`src/rtl/clock_ctrl.sv`:
```
`default_nettype none
// ============================================================================
// Module   : clock_ctrl
// Purpose  : Run / halt / single-step controller producing the one-cycle
//            clock-enable tick that gates every datapath register.
//            Raw panel buttons are synchronized, debounced and edge-detected
//            into press pulses which drive a four-state control FSM.
// Revision : 1.0  initial release
// ============================================================================
module clock_ctrl #(
   parameter int DEBOUNCE_CYCLES = 4,
   parameter int DELAY_W         = 8
) (
   input  logic               clk,
   input  logic               rst,
   input  logic               run_btn_i,
   input  logic               step_btn_i,
   input  logic               hlt_i,
   input  logic [DELAY_W-1:0] delay_i,
   output logic               tick_o,
   output logic               running_o,
   output logic               halted_o
);

   // Debounce counter only needs to reach DEBOUNCE_CYCLES-1 before the flip.
   localparam int              DB_W    = (DEBOUNCE_CYCLES > 1) ? $clog2(DEBOUNCE_CYCLES) : 1;
   localparam logic [DB_W-1:0] DB_LAST = DB_W'(DEBOUNCE_CYCLES - 1);
   localparam logic [DB_W-1:0] DB_ONE  = DB_W'(1);
   localparam logic [DELAY_W-1:0] RATE_ONE = DELAY_W'(1);

   typedef enum logic [1:0] {
      S_IDLE = 2'd0,
      S_RUN  = 2'd1,
      S_STEP = 2'd2,
      S_HLTD = 2'd3
   } state_t;

   // Bit 0 = run button, bit 1 = step button.
   logic [1:0] w_btn_raw;
   logic [1:0] w_press;

   assign w_btn_raw = {step_btn_i, run_btn_i};

   generate
      for (genvar gi = 0; gi < 2; gi++) begin : g_btn
         logic            sync1_q;
         logic            sync2_q;
         logic            level_q;
         logic            level_prev_q;
         logic            press_q;
         logic [DB_W-1:0] db_cnt_q;
         logic [DB_W-1:0] db_cnt_d;

         assign db_cnt_d = db_cnt_q + DB_ONE;

         // Synchronize, debounce and turn a rising debounced level into a one-cycle press.
         always_ff @(posedge clk or posedge rst) begin
            if (rst) begin
               sync1_q      <= 1'b0;
               sync2_q      <= 1'b0;
               level_q      <= 1'b0;
               level_prev_q <= 1'b0;
               press_q      <= 1'b0;
               db_cnt_q     <= '0;
            end else begin
               sync1_q <= w_btn_raw[gi];
               sync2_q <= sync1_q;
               if (sync2_q != level_q) begin
                  // A run of disagreeing samples long enough flips the accepted level.
                  if (db_cnt_q == DB_LAST) begin
                     level_q  <= sync2_q;
                     db_cnt_q <= '0;
                  end else begin
                     db_cnt_q <= db_cnt_d;
                  end
               end else begin
                  db_cnt_q <= '0;
               end
               level_prev_q <= level_q;
               press_q      <= level_q & ~level_prev_q;
            end
         end

         assign w_press[gi] = press_q;
      end
   endgenerate

   state_t             state_q;
   logic               tick_q;
   logic               running_q;
   logic               halted_q;
   logic [DELAY_W-1:0] rate_cnt_q;
   logic [DELAY_W-1:0] rate_cnt_d;

   assign rate_cnt_d = rate_cnt_q + RATE_ONE;

   // Control FSM with registered outputs; hlt beats run press beats step press beats rate counter.
   always_ff @(posedge clk or posedge rst) begin
      if (rst) begin
         state_q    <= S_IDLE;
         tick_q     <= 1'b0;
         running_q  <= 1'b0;
         halted_q   <= 1'b0;
         rate_cnt_q <= '0;
      end else begin
         case (state_q)
            S_IDLE: begin
               tick_q <= 1'b0;
               if (hlt_i) begin
                  state_q  <= S_HLTD;
                  halted_q <= 1'b1;
               end else if (w_press[0]) begin
                  state_q    <= S_RUN;
                  running_q  <= 1'b1;
                  rate_cnt_q <= '0;
               end else if (w_press[1]) begin
                  // The step tick is asserted for the whole STEP cycle.
                  state_q <= S_STEP;
                  tick_q  <= 1'b1;
               end
            end
            S_STEP: begin
               tick_q <= 1'b0;
               if (hlt_i) begin
                  state_q  <= S_HLTD;
                  halted_q <= 1'b1;
               end else begin
                  state_q <= S_IDLE;
               end
            end
            S_RUN: begin
               if (hlt_i) begin
                  state_q   <= S_HLTD;
                  tick_q    <= 1'b0;
                  running_q <= 1'b0;
                  halted_q  <= 1'b1;
               end else if (w_press[0]) begin
                  state_q   <= S_IDLE;
                  tick_q    <= 1'b0;
                  running_q <= 1'b0;
               end else if (rate_cnt_q >= delay_i) begin
                  // Live compare: a lowered delay ticks at once instead of wrapping.
                  tick_q     <= 1'b1;
                  rate_cnt_q <= '0;
               end else begin
                  tick_q     <= 1'b0;
                  rate_cnt_q <= rate_cnt_d;
               end
            end
            S_HLTD: begin
               tick_q    <= 1'b0;
               running_q <= 1'b0;
               halted_q  <= 1'b1;
            end
            default: begin
               state_q   <= S_IDLE;
               tick_q    <= 1'b0;
               running_q <= 1'b0;
            end
         endcase
      end
   end

   assign tick_o    = tick_q;
   assign running_o = running_q;
   assign halted_o  = halted_q;

endmodule
`default_nettype wire

```
`config.mk`:
```
export PLATFORM = ihp-sg13g2
export DESIGN_NAME = clock_ctrl
export DESIGN_NICKNAME = d
export VERILOG_FILES = /design/src/rtl/clock_ctrl.sv
export SDC_FILE = /design/constraint.sdc
export NUM_CORES = 1
export LEC_CHECK = 0
export ABC_AREA = 0
export BUFFER_PORTS_ARGS = -buffer_cell sg13g2_buf_1
export CORE_MARGIN = 35
export CORE_UTILIZATION = 40
export CTS_CLUSTER_SIZE = 8
export DETAILED_ROUTE_END_ITERATION = 7
export PLACE_DENSITY = 0.6
export SLEW_MARGIN = 10
export SYNTH_ARGS = -nofsm -noshare
export SYNTH_HDL_FRONTEND = slang
export SYNTH_SLANG_ARGS = --single-unit
```
`constraint.sdc`:
```
create_clock -name clk -period 1.1 [get_ports clk]
set_input_delay 0.22 -clock clk [delete_from_list [all_inputs] [get_ports clk]]
set_output_delay 0.22 -clock clk [all_outputs]
set_load 0.05 [all_outputs]
```
# == Yosys cells after proc, flatten, opt, wreduce, memory -nomap -nowiden ==
# Index checks and enable logic that the tools add are counted.
# word_totals
inputBits,13
output_inout_bits,3
reg_bits,27
word_cells,81
# op_classes
n_addsub,3
n_bitwise,4
mux,31
n_eq_ne,14
magnitude_cmp,1
reduce_logical,11
# op_table
op,n
$mux 8,5
$mux 2,10
$pmux 8 s2,1
$mux 1,11
$add 8x1->8 const B,1
$eq 2x2->1 const B,4
$ge 8x8->1,1
$ne 2x2->1 const B,4
$pmux 1 s3,2
$pmux 2 s3,1
$reduce_bool 3->1,2
$reduce_and 5->1,1
$add 2x1->2 const B,2
$ne 4x4->1 const B,1
$reduce_and 2->1,2
$reduce_and 4->1,1
$ne 3x3->1 const B,1
$reduce_and 3->1,1
$reduce_or 3->1,1
$and 1x1->1,2
$eq 2x1->1 const B,1
$logic_not 2->1,1
$ne 1x1->1,2
$ne 2x1->1 const B,1
other kinds (4),5

# == Longest topological paths before layout ==
# Gate-level depths: netlist (run 1).
# depth
word_depth,5
ltp_mapped,7
ltp_nobuf,6

# == Worst setup path after synthesis (run 1) ==
# OpenSTA, ideal clock, no wires.
# synth_timing
kind,in2reg
from,in delay_i[0]
to,reg rate_cnt_q[1]
cell_stages,7
setup_time_ns,0.119
required_ns,0.981
arrival_ns,0.923
n_path_buf,1
path_slack_ns,0.058
cell_sequence,nor2b_2 -> a221oi_1 -> a221oi_1 -> o21ai_1 -> buf_4 -> o21ai_1 -> a21o_1
# synth_between
elab_chain_len,5
# synth_rtl
element,line,text
start: declaration,19,"input logic [DELAY_W-1:0] delay_i,"
$ge 8x8->1,141,end else if (rate_cnt_q >= delay_i) begin
$mux 8,141,
$mux 8,137,end else if (w_press[0]) begin
$mux 8,132,if (hlt_i) begin
$pmux 8 s2,106,case (state_q)
end signal: assignment,147,rate_cnt_q <= rate_cnt_d;
end: declaration,92,logic [DELAY_W-1:0] rate_cnt_q;
# Every way passes these cells. The select of a mux whose other input is x is not followed.
# A chain may end at the register's enable or synchronous reset.

# == Final worst setup path (run 1) ==
# layout_timing
from,reg rate_cnt_q[2]
to,reg rate_cnt_q[1]
# layout_between
elab_chain_len,5
# layout_rtl
element,line
$ge 8x8->1,141
$mux 8,141
$mux 8,137
$mux 8,132
$pmux 8 s2,106
# Every way passes these cells. The select of a mux whose other input is x is not followed.

==> impl_summary.log, run 1 <==
[metrics] max-fanout violation count: 0
[metrics] wire length of the first global-routing pass: 6.05 mm
[metrics] average wire per standard cell: 21.6 um
[metrics] destination of the worst hold path: g_btn[1].sync1_q
[metrics] clock insertion delay at the later pin of the skew report: 0.19 ns
[metrics] proportion of synthesized chip area in sequential cells: 0.577
[metrics] top-level I/O count: 16
[metrics] category of the critical setup timing path: register to register
[metrics] height of the die: 146 um
[metrics] placed instance area: 0.00261 mm^2
[metrics] Fin Clk Skew: 0.00409 ns
[metrics] total track usage: 0.0248
[metrics] Switching Power: 0.344 mW
[metrics] fin area: 0.00271 mm^2
[metrics] leakage dissipation: 181 nW
[metrics] upper clock frequency limit: 0.872 GHz
[metrics] antenna violations before repair: 0
[metrics] Relative slew margins: 0.911
[metrics] switching share of total power: 0.159
[metrics] global route overflow: 0
[metrics] detailed-router iteration count before antenna repair: 4
[metrics] critical-path cell with the highest stage delay: sg13g2_dfrbpq_2
[metrics] final-layout fill cell count: 319
[metrics] combinational group share of total power: 0.092
[metrics] outcome: complete, but fails checks
[metrics] part of the total power dissipated in the clock network: 0.172
[metrics] kind of capture point of the worst setup path: register
[metrics] fraction of layout cells with a size suffix above 1: 0.104
[metrics] power per cell area: 796 mW/mm^2
[metrics] minimum clock period: 1.15 ns
[metrics] hold path depth: 1
[metrics] internal power consumption: 1.82 mW
[metrics] root buffer cell: sg13g2_buf_4
[metrics] total length of routed Metal4 wires: 67 um
[metrics] Routed Metal3 length: 1.50 mm
[metrics] CP startpoint kind: register
[metrics] FF-to-FF setup slack: -0.05 ns
[metrics] number of antenna diodes: 0
[metrics] startpoint of the most critical hold path: step_btn_i
[metrics] number of H-tree branching levels: 2
[metrics] Horiz. Die Dim: 146 um
[metrics] post-DP HPWL: 2.99 mm
[metrics] main combinational cell family by area after synthesis: simple AND/OR/NAND/NOR gates
[metrics] global placement routability congestion: 0.513
[metrics] pin count of the biggest net entering global routing: 9
[metrics] remaining routing DRC violations: 0
[metrics] number of design-rule violations left by the first detailed-router iteration: 55
[metrics] final worst slack: -0.0474 ns
[metrics] Syn Area/Cell: 18.5 um^2
[metrics] start of the worst register-to-register path: rate_cnt_q[2]
[metrics] Crit path arrival time: 1.23 ns
[metrics] area of the die: 0.0212 mm^2
[metrics] via count of the first global-routing pass: 1009
[metrics] Metal2 Routed Length: 2.17 mm
[metrics] highest cell delay on the worst timing path: 0.20 ns
[metrics] proportion of synthesized area in mux cells: 0.0158
[metrics] Layout area overhead: 18.4%
[metrics] final setup violation count: 4
[metrics] share of the cycle needed by the critical path after routing: 1.04
[metrics] sequential fraction of design power: 0.736
[metrics] overall routed net length: 3.73 mm
[metrics] number of hold buffers added after CTS: 0
[metrics] total via count after detailed routing: 963
[metrics] hold crit path type: input pin to register
[metrics] FF/Latch Area: 0.00133 mm^2
[metrics] synthesis-stage register bit count: 27
[metrics] pins over their slew limit: 0
[metrics] number of distinct library cells after synthesis: 28
[metrics] cells traversed along the worst timing path: xor2_1 > a221oi_1 > a221oi_1 > o21ai_1 > buf_4 > o21ai_1 > a21o_1
[metrics] clk slew on worst S/H paths: 0.05 ns
[metrics] count of final hold-check violations: 0
[metrics] Final nets: 187
[metrics] number of buffers inserted by port buffering: 15
[metrics] synth warn: 1
[metrics] clk buf depth: 2
[metrics] Core Footprint: 0.00541 mm^2
[metrics] cell row count: 19
[metrics] xor/xnor share of the synthesized area: 0.0443
[metrics] maximum fanout count along the critical path: 5
[metrics] Num Clock Sinks: 27
[metrics] leading register cell type out of synthesis: sg13g2_dfrbpq_1
[metrics] Worst VDD drop: 3960 uV
[metrics] post-route antenna net violation count: 0
[metrics] setup slack at placement: -0.166 ns
[metrics] Vias/cell: 5.57
[metrics] post-synthesis share of cell area spent on and, or, nand and nor gates: 0.190
[metrics] area used by multi-input combinational logic: 904 um^2
[metrics] post-synth net total: 137
[metrics] initial cell density of the core: 0.423
[metrics] number of buffers added by the clock tree synthesis step: 5
[metrics] compound-cell area share of the yosys netlist: 0.144
[metrics] endpoint of the lowest-slack register-to-register path: rate_cnt_q[1]
[metrics] sum of negative setup slack: -0.0913 ns
[metrics] clock tree from TritonCTS: built
[metrics] Tap Count: 0
[metrics] Synth Cell Area: 0.00229 mm^2
[metrics] worst reg2reg path depth: 7
[metrics] data required time of the worst path: 1.18 ns
[metrics] setup repair after global routing missed its margin: true
[metrics] cells after synthesis: 124
[metrics] number of max-cap violations: 0
[metrics] failing checks: setup timing
[metrics] pin slew with the least headroom to its limit: 0.224 ns
-- timing repair --
action | in CTS | in global routing
pin swaps | 5 | 3
resized for setup | 2 | 1
setup buffers | 4 | 0
endpoints found under the setup margin | 7 | 9
endpoints found under the hold margin | 0 | 0
-- kinds of logic after synthesis --
group,after synthesis
compound gates,32
xor+xnor,7
buf+inv,9
flops,27
mux,2
simple gates,47
-- metrics by stage --
stage	power [mW]	instances	utilization	hold WS, ns
final	2.16	173	0.502	0.102
after floorplan	1.74	124	-	0.184
after CTS	2.19	173	0.501	0.0941
after global routing	2.24	173	0.502	0.0855
after detailed placement	1.81	164	0.482	0.184
after global placement	1.79	164	0.482	0.184
-- critical path, delay by kind of cell (launching register included) --
family,cells,cell delay (ns)
buffers and inverters,1,0.16
DFF,1,0.20
AOI/OAI and AO/OA,5,0.57
xor gates and xnor gates,1,0.10
-- cell usage after synthesis (2+ instances only) --
master           count  share of area
sg13g2_dfrbpq_1     27           0.58
sg13g2_o21ai_1      14          0.055
sg13g2_nand2_1      10          0.032
sg13g2_nand2b_1     10          0.040
sg13g2_a21oi_1       8          0.032
sg13g2_nor2_1        7          0.022
sg13g2_a21o_1        6          0.033
sg13g2_inv_1         6          0.014
sg13g2_xnor2_1       5          0.032
sg13g2_nor2b_1       4          0.016
sg13g2_a221oi_1      3          0.019
sg13g2_mux2_1        2          0.016
sg13g2_nand3_1       2         0.0079
sg13g2_nand3b_1      2          0.011
sg13g2_nand4_1       2         0.0095
sg13g2_or2_1         2         0.0079
sg13g2_or3_1         2          0.011
sg13g2_xor2_1        2          0.013
-- layout make-up --
class	instances	area share
inverters	8	0.0187
clock buffers	5	0.0267
repair buffers	44	0.130
clock inverters	1	0.00201
flip-flops and latches	27	0.489
multi-input cells	88	0.333
-- per-layer routing --
metal / vias up / global-route usage / share of wire
Metal1: 548 / - / -
Metal2: 400 / 0.0620 / 0.58
Metal3: 15 / 0.0392 / 0.40
Metal4: 0 / 0 / 0.018
Metal5: - / 0 / 0
-- placed cells by master, fill, tap and decap left out, drive strengths merged --
master  instances
xnor2           5
nand3b          2
and3            1
or2             2
a21oi           8
a22oi           1
buf            49
nand2b         10
nor2b           5
o21ai          14
nand2          11
nand3           2
and2            1
nand4           2
inv             9
nor2            7
mux2            2
or3             2
nor3            1
a221oi          3
nor4            1
a21o            6
dfrbpq         27
xor2            2
-- flip-flops by register name, indices dropped and copies added, names as in the netlist --
name	count
g_btn.db_cnt_q	4
g_btn.level_prev_q	2
g_btn.level_q	2
g_btn.press_q	2
g_btn.sync1_q	2
g_btn.sync2_q	2
halted_o	1
rate_cnt_q	8
running_o	1
state_q	2
tick_o	1
-- power groups by stage --
| stage | clock network [mW] | registers, mW | logic [mW] |
|---|---|---|---|
| 2_1_floorplan | 0 | 1.59 | 0.152 |
| 3_3_place_gp | 0 | 1.60 | 0.191 |
| 3_5_place_dp | 0 | 1.61 | 0.199 |
| 4_1_cts | 0.390 | 1.59 | 0.204 |
| 5_1_grt | 0.414 | 1.60 | 0.223 |
| 6_report | 0.371 | 1.59 | 0.200 |
-- worst max path at each step --
stage,from,end,slack (ns),depth (start not counted)
finish,rate_cnt_q[2],rate_cnt_q[1],-0.05,7
global route,rate_cnt_q[2],rate_cnt_q[1],-0.13,7
CTS,rate_cnt_q[2],rate_cnt_q[1],-0.04,7
detailed placement,delay_i[2],rate_cnt_q[1],-0.17,8
global placement,delay_i[2],rate_cnt_q[1],-0.08,8
floorplan,delay_i[0],rate_cnt_q[1],0.06,7
Note: power is estimated with default switching activity, not from simulation.
==> inputs of run 2 (changes only) <==
--- a/config.mk
+++ b/config.mk
@@ -11,7 +11,7 @@
 export CORE_UTILIZATION = 40
 export CTS_CLUSTER_SIZE = 8
 export DETAILED_ROUTE_END_ITERATION = 7
-export PLACE_DENSITY = 0.6
+export PLACE_DENSITY = 0.58
 export SLEW_MARGIN = 10
 export SYNTH_ARGS = -nofsm -noshare
 export SYNTH_HDL_FRONTEND = slang
==> constraint.sdc (replaced) <==
create_clock -name clk -period 1.42 [get_ports clk]
set_input_delay 0.284 -clock clk [delete_from_list [all_inputs] [get_ports clk]]
set_output_delay 0.284 -clock clk [all_outputs]
set_load 0.05 [all_outputs]
==> run 2 against run 1 <==
Compared with the run above:
- the flow now finishes without violations
- global-route usage shrank 0.073 points
- routed wire length shrank 3.5%
- clock skew is essentially flat
==> impl_summary.log, run 2 (synthesis gave the netlist of run 1 again) <==
[metrics] outcome: finished, final reports clean
[metrics] overall routed net length: 3.60 mm (-3.5%)
[metrics] category of the critical setup timing path: register to register
[metrics] Vias/cell: 5.95 (+6.9%)
[metrics] total of cells resized after clock tree synthesis: 0 (-2)
[metrics] largest reg by FF count: rate_cnt_q
[metrics] pins over their slew limit: 0 (unchanged)
[metrics] Num Clock Sinks: 27 (unchanged)
[metrics] FF/Latch Area: 0.00132 mm^2 (-0.41%)
[metrics] clock insertion delay at the later pin of the skew report: 0.19 ns (about the same)
[metrics] number of buffers inserted by port buffering: 15 (unchanged)
[metrics] pin slew with the least headroom to its limit: 0.234 ns (+0.0105 ns)
[metrics] root buffer cell: sg13g2_buf_4
[metrics] top-level I/O count: 16 (unchanged)
[metrics] wire length of the first global-routing pass: 5.87 mm (-3.0%)
[metrics] max FFs per register: 8 (unchanged)
[metrics] count of final hold-check violations: 0 (unchanged)
[metrics] upper clock frequency limit: 0.824 GHz (-5.5%)
[metrics] post-DP HPWL: 2.82 mm (-5.5%)
[metrics] largest registers: rate_cnt_q x8, g_btn.db_cnt_q x4
[metrics] leading cell type in the layout, fill and taps excluded: sg13g2_dfrbpq_1
[metrics] pin count of the biggest net entering global routing: 9 (unchanged)
[metrics] leakage dissipation: 191 nW (+5.6%)
[metrics] Crit path arrival time: 1.29 ns (+0.06 ns)
[metrics] placed instance area: 0.00243 mm^2 (-6.8%)
[metrics] minimum clock period: 1.21 ns (+0.0663 ns)
[metrics] global route overflow: 0 (unchanged)
[metrics] Horiz. Die Dim: 146 um (unchanged)
[metrics] initial cell density of the core: 0.423 (unchanged)
[metrics] total via count after detailed routing: 893 (-7.3%)
[metrics] power per cell area: 662 mW/mm^2 (-17%)
[metrics] number of design-rule violations left by the first detailed-router iteration: 42 (-24%)
[metrics] fin area: 0.00251 mm^2 (-7.6%)
[metrics] detailed-router iteration count before antenna repair: 4 (unchanged)
[metrics] endpoint of the worst setup timing path: rate_cnt_q[1]
[metrics] remaining routing DRC violations: 0 (unchanged)
[metrics] total track usage: 0.0240 (-0.000732)
[metrics] Final nets: 164 (-12%)
[metrics] max-fanout violation count: 0 (unchanged)
[metrics] number of buffers added by the clock tree synthesis step: 5 (unchanged)
[metrics] number of hold buffers added after CTS: 0 (unchanged)
[metrics] fraction of layout cells with a size suffix above 1: 0.0733 (-0.0307)
[metrics] clock tree from TritonCTS: built
[metrics] start of the worst register-to-register path: rate_cnt_q[2]
[metrics] data required time of the worst path: 1.50 ns (+0.32 ns)
[metrics] Core Footprint: 0.00541 mm^2 (unchanged)
[metrics] worst reg2reg path depth: 7 (unchanged)
[metrics] maximum fanout count along the critical path: 7 (+2)
[metrics] average wire per standard cell: 24.0 um (+11%)
[metrics] sum of negative setup slack: 0 ns (+0.0913 ns)
[metrics] hold crit path type: input pin to register
[metrics] setup repair after global routing missed its margin: false
[metrics] final core occ: 0.464 (-0.0379)
[metrics] area of the die: 0.0212 mm^2 (unchanged)
[metrics] antenna violations before repair: 0 (unchanged)
[metrics] kind of capture point of the worst setup path: register
[metrics] number of antenna diodes: 0 (unchanged)
[metrics] FF-to-FF setup slack: 0.21 ns (+0.25 ns)
[metrics] area used by multi-input combinational logic: 904 um^2 (unchanged)
[metrics] via count of the first global-routing pass: 970 (-3.9%)
[metrics] highest-count cells in the layout ignoring fill and taps: sg13g2_dfrbpq_1, sg13g2_buf_1, sg13g2_o21ai_1
[metrics] Relative slew margins: 0.907 (-0.00417)
[metrics] # Post-CTS Setup Buffers: 0 (-4)
[metrics] clk buf depth: 2 (unchanged)
[metrics] startpoint of the most critical hold path: step_btn_i
[metrics] final-layout fill cell count: 330 (+3.4%)
[metrics] share of the cycle needed by the critical path after routing: 0.855 (-0.188)
[metrics] Tap Count: 0 (unchanged)
[metrics] endpoint of the lowest-slack register-to-register path: rate_cnt_q[1]
[metrics] Setup crit start: rate_cnt_q[2]
[metrics] number of max-cap violations: 0 (unchanged)
[metrics] global placement routability congestion: 0.511 (-0.51%)
[metrics] CP startpoint kind: register
[metrics] Layout area overhead: 9.50%
[metrics] final setup violation count: 0 (-4)
[metrics] Worst VDD drop: 10000 uV (+150%)
[metrics] height of the die: 146 um (unchanged)
[metrics] cell row count: 19 (unchanged)
[metrics] clk slew on worst S/H paths: 0.05 ns (about the same)
[metrics] post-route antenna net violation count: 0 (unchanged)
[metrics] Fin Clk Skew: 0.00414 ns (+0.0000528 ns)
[metrics] number of H-tree branching levels: 2 (unchanged)
run 2: changes by cell type in the layout (fill, tap and decap cells not counted):
cell,change
sg13g2_dfrbpq_2,-3
sg13g2_buf_1,-19
sg13g2_dfrbpq_1,+3
sg13g2_buf_4,-2
sg13g2_buf_8,-1
sg13g2_buf_2,-1
run 2: worst max-delay path: stages, from the launching register on:
cell and delay, ns:
sg13g2_dfrbpq_1 0.24, sg13g2_xor2_1 0.13, sg13g2_a221oi_1 0.05, sg13g2_a221oi_1 0.19
sg13g2_o21ai_1 0.14, sg13g2_buf_2 0.14, sg13g2_o21ai_1 0.10, sg13g2_a21o_1 0.12
run 2: area by class of cell:
class,count,area share
flip-flops and latches,27,0.527
clock buffers,5,0.0289
multi-input cells,88,0.360
clock inverters,1,0.00217
repair buffers,21,0.0615
inverters,8,0.0202
run 2: how the worst min path moves through the flow:
stage | endpoint | cells past startpoint
3_5_place_dp | g_btn[1].sync2_q | 0
5_1_grt | g_btn[0].sync1_q | 1
2_1_floorplan | g_btn[0].sync2_q | 0
6_report | g_btn[1].sync1_q | 1
3_3_place_gp | g_btn[0].sync2_q | 0
4_1_cts | g_btn[0].sync1_q | 1
run 2: report_power, final:
group          internal [mW]  switching (mW)  total, mW
clock network          0.132           0.151      0.284
logic                 0.0896          0.0533      0.143
registers               1.18          0.0557       1.23
run 2: layer usage:
layer | routed length, um | GRT usage | up-vias
Metal1 | - | - | 501
Metal3 | 1560 | 0.0399 | 4
Metal4 | 26 | 0 | 0
Metal2 | 2010 | 0.0579 | 388
Metal5 | 0 | 0 | -
run 2: metrics by stage:
stage	power, mW	hold WS [ns]	setup WS [ns]	cells
floorplan	1.35	0.184	0.314	124
global placement	1.38	0.186	0.147	144
detailed placement	1.39	0.189	0.100	144
CTS	1.68	0.165	0.206	150
global route	1.73	0.154	0.0719	150
finish	1.66	0.172	0.206	150
==> inputs of run 3 (changes only) <==
--- a/config.mk
+++ b/config.mk
@@ -7,11 +7,13 @@
 export LEC_CHECK = 0
 export ABC_AREA = 0
 export BUFFER_PORTS_ARGS = -buffer_cell sg13g2_buf_1
+export CELL_PAD_IN_SITES_DETAIL_PLACEMENT = 1
+export CELL_PAD_IN_SITES_GLOBAL_PLACEMENT = 1
 export CORE_MARGIN = 35
 export CORE_UTILIZATION = 40
 export CTS_CLUSTER_SIZE = 8
 export DETAILED_ROUTE_END_ITERATION = 7
-export PLACE_DENSITY = 0.58
+export PLACE_DENSITY = 0.69
 export SLEW_MARGIN = 10
 export SYNTH_ARGS = -nofsm -noshare
 export SYNTH_HDL_FRONTEND = slang
==> run 3 against run 2 <==
Compared with the run above:
- clock-buffer cell count is the same
- global-route usage grew 0.11 points
- combinational power is essentially flat
- setup slack gained 0.0048 ns
- sequential cell count is the same
- clock skew shrank 0.0015 ns
- sequential share of layout area shrank 0.27 points
- critical path type unchanged
- largest power group unchanged
==> impl_summary.log, run 3 (synthesis gave the netlist of run 1 again) <==
[metrics] outcome: finished, final reports clean
[metrics] height of the die: 146 um (unchanged)
[metrics] max-fanout violation count: 0 (unchanged)
[metrics] global placement routability congestion: 0.506 (-0.98%)
[metrics] highest cell delay on the worst timing path: 0.24 ns (about the same)
[metrics] highest-count cells in the layout ignoring fill and taps: sg13g2_dfrbpq_1, sg13g2_buf_1, sg13g2_o21ai_1
[metrics] leakage dissipation: 179 nW (-6.3%)
[metrics] largest reg by FF count: rate_cnt_q
[metrics] most frequent cell on the critical path: sg13g2_a221oi_1
[metrics] pins over their slew limit: 0 (unchanged)
[metrics] detailed-router iteration count before antenna repair: 4 (unchanged)
[metrics] switching share of total power: 0.157 (+0.000331)
[metrics] max FFs per register: 8 (unchanged)
[metrics] average wire per standard cell: 24.3 um (+1.3%)
[metrics] remaining routing DRC violations: 0 (unchanged)
[metrics] critical-path cell with the highest stage delay: sg13g2_dfrbpq_1
[metrics] total of cells resized after clock tree synthesis: 0 (unchanged)
[metrics] internal power consumption: 1.40 mW (about the same)
[metrics] number of H-tree branching levels: 2 (unchanged)
[metrics] kind of capture point of the worst setup path: register
[metrics] maximum fanout count along the critical path: 5 (-2)
[metrics] area of the die: 0.0212 mm^2 (unchanged)
[metrics] wire length of the first global-routing pass: 6.05 mm (+3.1%)
[metrics] Num Clock Sinks: 27 (unchanged)
[metrics] Worst Hold Margin: 0.171 ns (-0.000163 ns)
[metrics] cells traversed along the worst timing path: inv_1 > a221oi_1 > a221oi_1 > o21ai_1 > buf_1 > a21oi_1 > a21o_1
[metrics] final setup violation count: 0 (unchanged)
[metrics] minimum clock period: 1.21 ns (-0.00477 ns)
[metrics] Vias/cell: 5.89 (-0.98%)
[metrics] endpoint of the worst setup timing path: rate_cnt_q[4]
[metrics] total via count after detailed routing: 896 (+0.34%)
[metrics] dominant delay contributor by cell family on the critical path: compound AO/OA/AOI/OAI gates
[metrics] root buffer cell: sg13g2_buf_4
[metrics] Tap Count: 0 (unchanged)
[metrics] cell row count: 19 (unchanged)
[metrics] setup repair after global routing missed its margin: false
[metrics] number of buffers inserted by port buffering: 15 (unchanged)
[metrics] path length in cells of the critical path: 7 (unchanged)
[metrics] final-layout fill cell count: 374 (+13%)
[metrics] FF-to-FF setup slack: 0.21 ns (about the same)
[metrics] post-DP HPWL: 2.96 mm (+5.0%)
[metrics] CP startpoint kind: register
[metrics] largest registers: rate_cnt_q x8, g_btn.db_cnt_q x4
[metrics] hold crit path type: input pin to register
[metrics] part of the total power dissipated in the clock network: 0.169 (-0.002)
[metrics] upper clock frequency limit: 0.827 GHz (+0.39%)
[metrics] Horiz. Die Dim: 146 um (unchanged)
[metrics] fraction of layout cells with a size suffix above 1: 0.0658 (-0.00754)
[metrics] number of hold buffers added after CTS: 0 (unchanged)
[metrics] Crit path arrival time: 1.29 ns (about the same)
[metrics] Switching Power: 0.261 mW (+0.27%)
[metrics] leading cell type in the layout, fill and taps excluded: sg13g2_dfrbpq_1
[metrics] power per cell area: 659 mW/mm^2 (-0.45%)
[metrics] via count of the first global-routing pass: 1003 (+3.4%)
[metrics] number of buffers added by the clock tree synthesis step: 5 (unchanged)
[metrics] initial cell density of the core: 0.423 (unchanged)
[metrics] number of antenna diodes: 0 (unchanged)
[metrics] clock tree from TritonCTS: built
[metrics] category of the critical setup timing path: register to register
[metrics] Worst VDD drop: 7480 uV (-25%)
[metrics] combinational group share of total power: 0.086 (about the same)
[metrics] sequential fraction of design power: 0.745 (+0.002)
[metrics] clk buf depth: 2 (unchanged)
[metrics] endpoint of the lowest-slack register-to-register path: rate_cnt_q[4]
[metrics] Setup crit start: rate_cnt_q[1]
[metrics] share of the cycle needed by the critical path after routing: 0.851 (-0.00336)
[metrics] number of design-rule violations left by the first detailed-router iteration: 29 (-31%)
[metrics] count of final hold-check violations: 0 (unchanged)
[metrics] pin slew with the least headroom to its limit: 0.224 ns (-0.00987 ns)
[metrics] Fin Clk Skew: 0.00266 ns (-0.00148 ns)
[metrics] post-route antenna net violation count: 0 (unchanged)
[metrics] number of max-cap violations: 0 (unchanged)
[metrics] top-level I/O count: 16 (unchanged)
[metrics] Core Footprint: 0.00541 mm^2 (unchanged)
[metrics] # Post-CTS Setup Buffers: 0 (unchanged)
[metrics] antenna violations before repair: 0 (unchanged)
[metrics] total track usage: 0.0251 (+0.00110)
[metrics] clock insertion delay at the later pin of the skew report: 0.19 ns (about the same)
[metrics] worst path buffer plus inverter count: 2 (+1)
[metrics] clk slew on worst S/H paths: 0.05 ns (about the same)
[metrics] data required time of the worst path: 1.50 ns (about the same)
[metrics] overall power of the completed layout: 1.66 mW (about the same)
[metrics] overall routed net length: 3.70 mm (+2.7%)
[metrics] start of the worst register-to-register path: rate_cnt_q[1]
[metrics] sum of negative setup slack: 0 ns (unchanged)
[metrics] Final nets: 166 (+1.2%)
[metrics] Layout area overhead: 10.1%
[metrics] Relative slew margins: 0.911 (+0.00393)
[metrics] global route overflow: 0 (unchanged)
[metrics] worst reg2reg path depth: 7 (unchanged)
[metrics] pin count of the biggest net entering global routing: 9 (unchanged)
run 3: cell types whose count changed in the layout (fill, tap and decap cells not counted), sizes merged:
cell  delta
buf      +2
run 3: stage by stage:
step	instance area [um^2]	setup WS [ns]	util	std cells
floorplan	2290	0.314	-	124
global placement	2440	0.134	0.452	146
detailed placement	2440	0.107	0.452	146
CTS	2520	0.207	0.466	152
global route	2520	0.0769	0.466	152
finish	2520	0.211	0.466	152
run 3: layer usage:
metal / global-route usage / wire length [um] / up-vias / part of all wire
Metal2: 0.0611 / 2140 / 388 / 0.58
Metal5: 0 / 0 / - / 0
Metal3: 0.0412 / 1550 / 2 / 0.42
Metal4: 0 / 5 / 0 / 0.0014
Metal1: - / - / 506 / -
run 3: worst min path at each step:
stage | to | depth (start not counted) | startpoint | slack (ns)
2_1_floorplan | g_btn[0].sync2_q | 0 | g_btn[0].sync1_q | 0.18
3_3_place_gp | g_btn[0].sync2_q | 0 | g_btn[0].sync1_q | 0.19
3_5_place_dp | g_btn[0].sync2_q | 0 | g_btn[0].sync1_q | 0.19
4_1_cts | g_btn[0].sync1_q | 1 | run_btn_i | 0.16
5_1_grt | g_btn[0].sync1_q | 1 | run_btn_i | 0.15
6_report | g_btn[1].sync1_q | 1 | step_btn_i | 0.17
run 3: area by class of cell:
type | instances | area [um^2] | area share
Sequential cell | 27 | 1320 | 0.524
Multi-Input combinational cell | 88 | 904 | 0.358
Timing Repair Buffer | 23 | 167 | 0.0662
Clock buffer | 5 | 72.6 | 0.0288
Inverter | 8 | 50.8 | 0.0201
Clock inverter | 1 | 5.44 | 0.00216
run 3: worst reg2reg max path: stages, from the launching register on:
cell and delay, ns:
sg13g2_dfrbpq_1 0.24, sg13g2_inv_1 0.07, sg13g2_a221oi_1 0.14, sg13g2_a221oi_1 0.12, sg13g2_o21ai_1 0.21, sg13g2_buf_1 0.16
sg13g2_a21oi_1 0.05, sg13g2_a21o_1 0.11
run 3: power groups by stage:
stage | registers, mW | logic, mW | clock network [mW]
finish | 1.24 | 0.144 | 0.281
global route | 1.25 | 0.159 | 0.319
CTS | 1.24 | 0.147 | 0.292
detailed placement | 1.25 | 0.145 | 0
global placement | 1.24 | 0.139 | 0
floorplan | 1.23 | 0.117 | 0
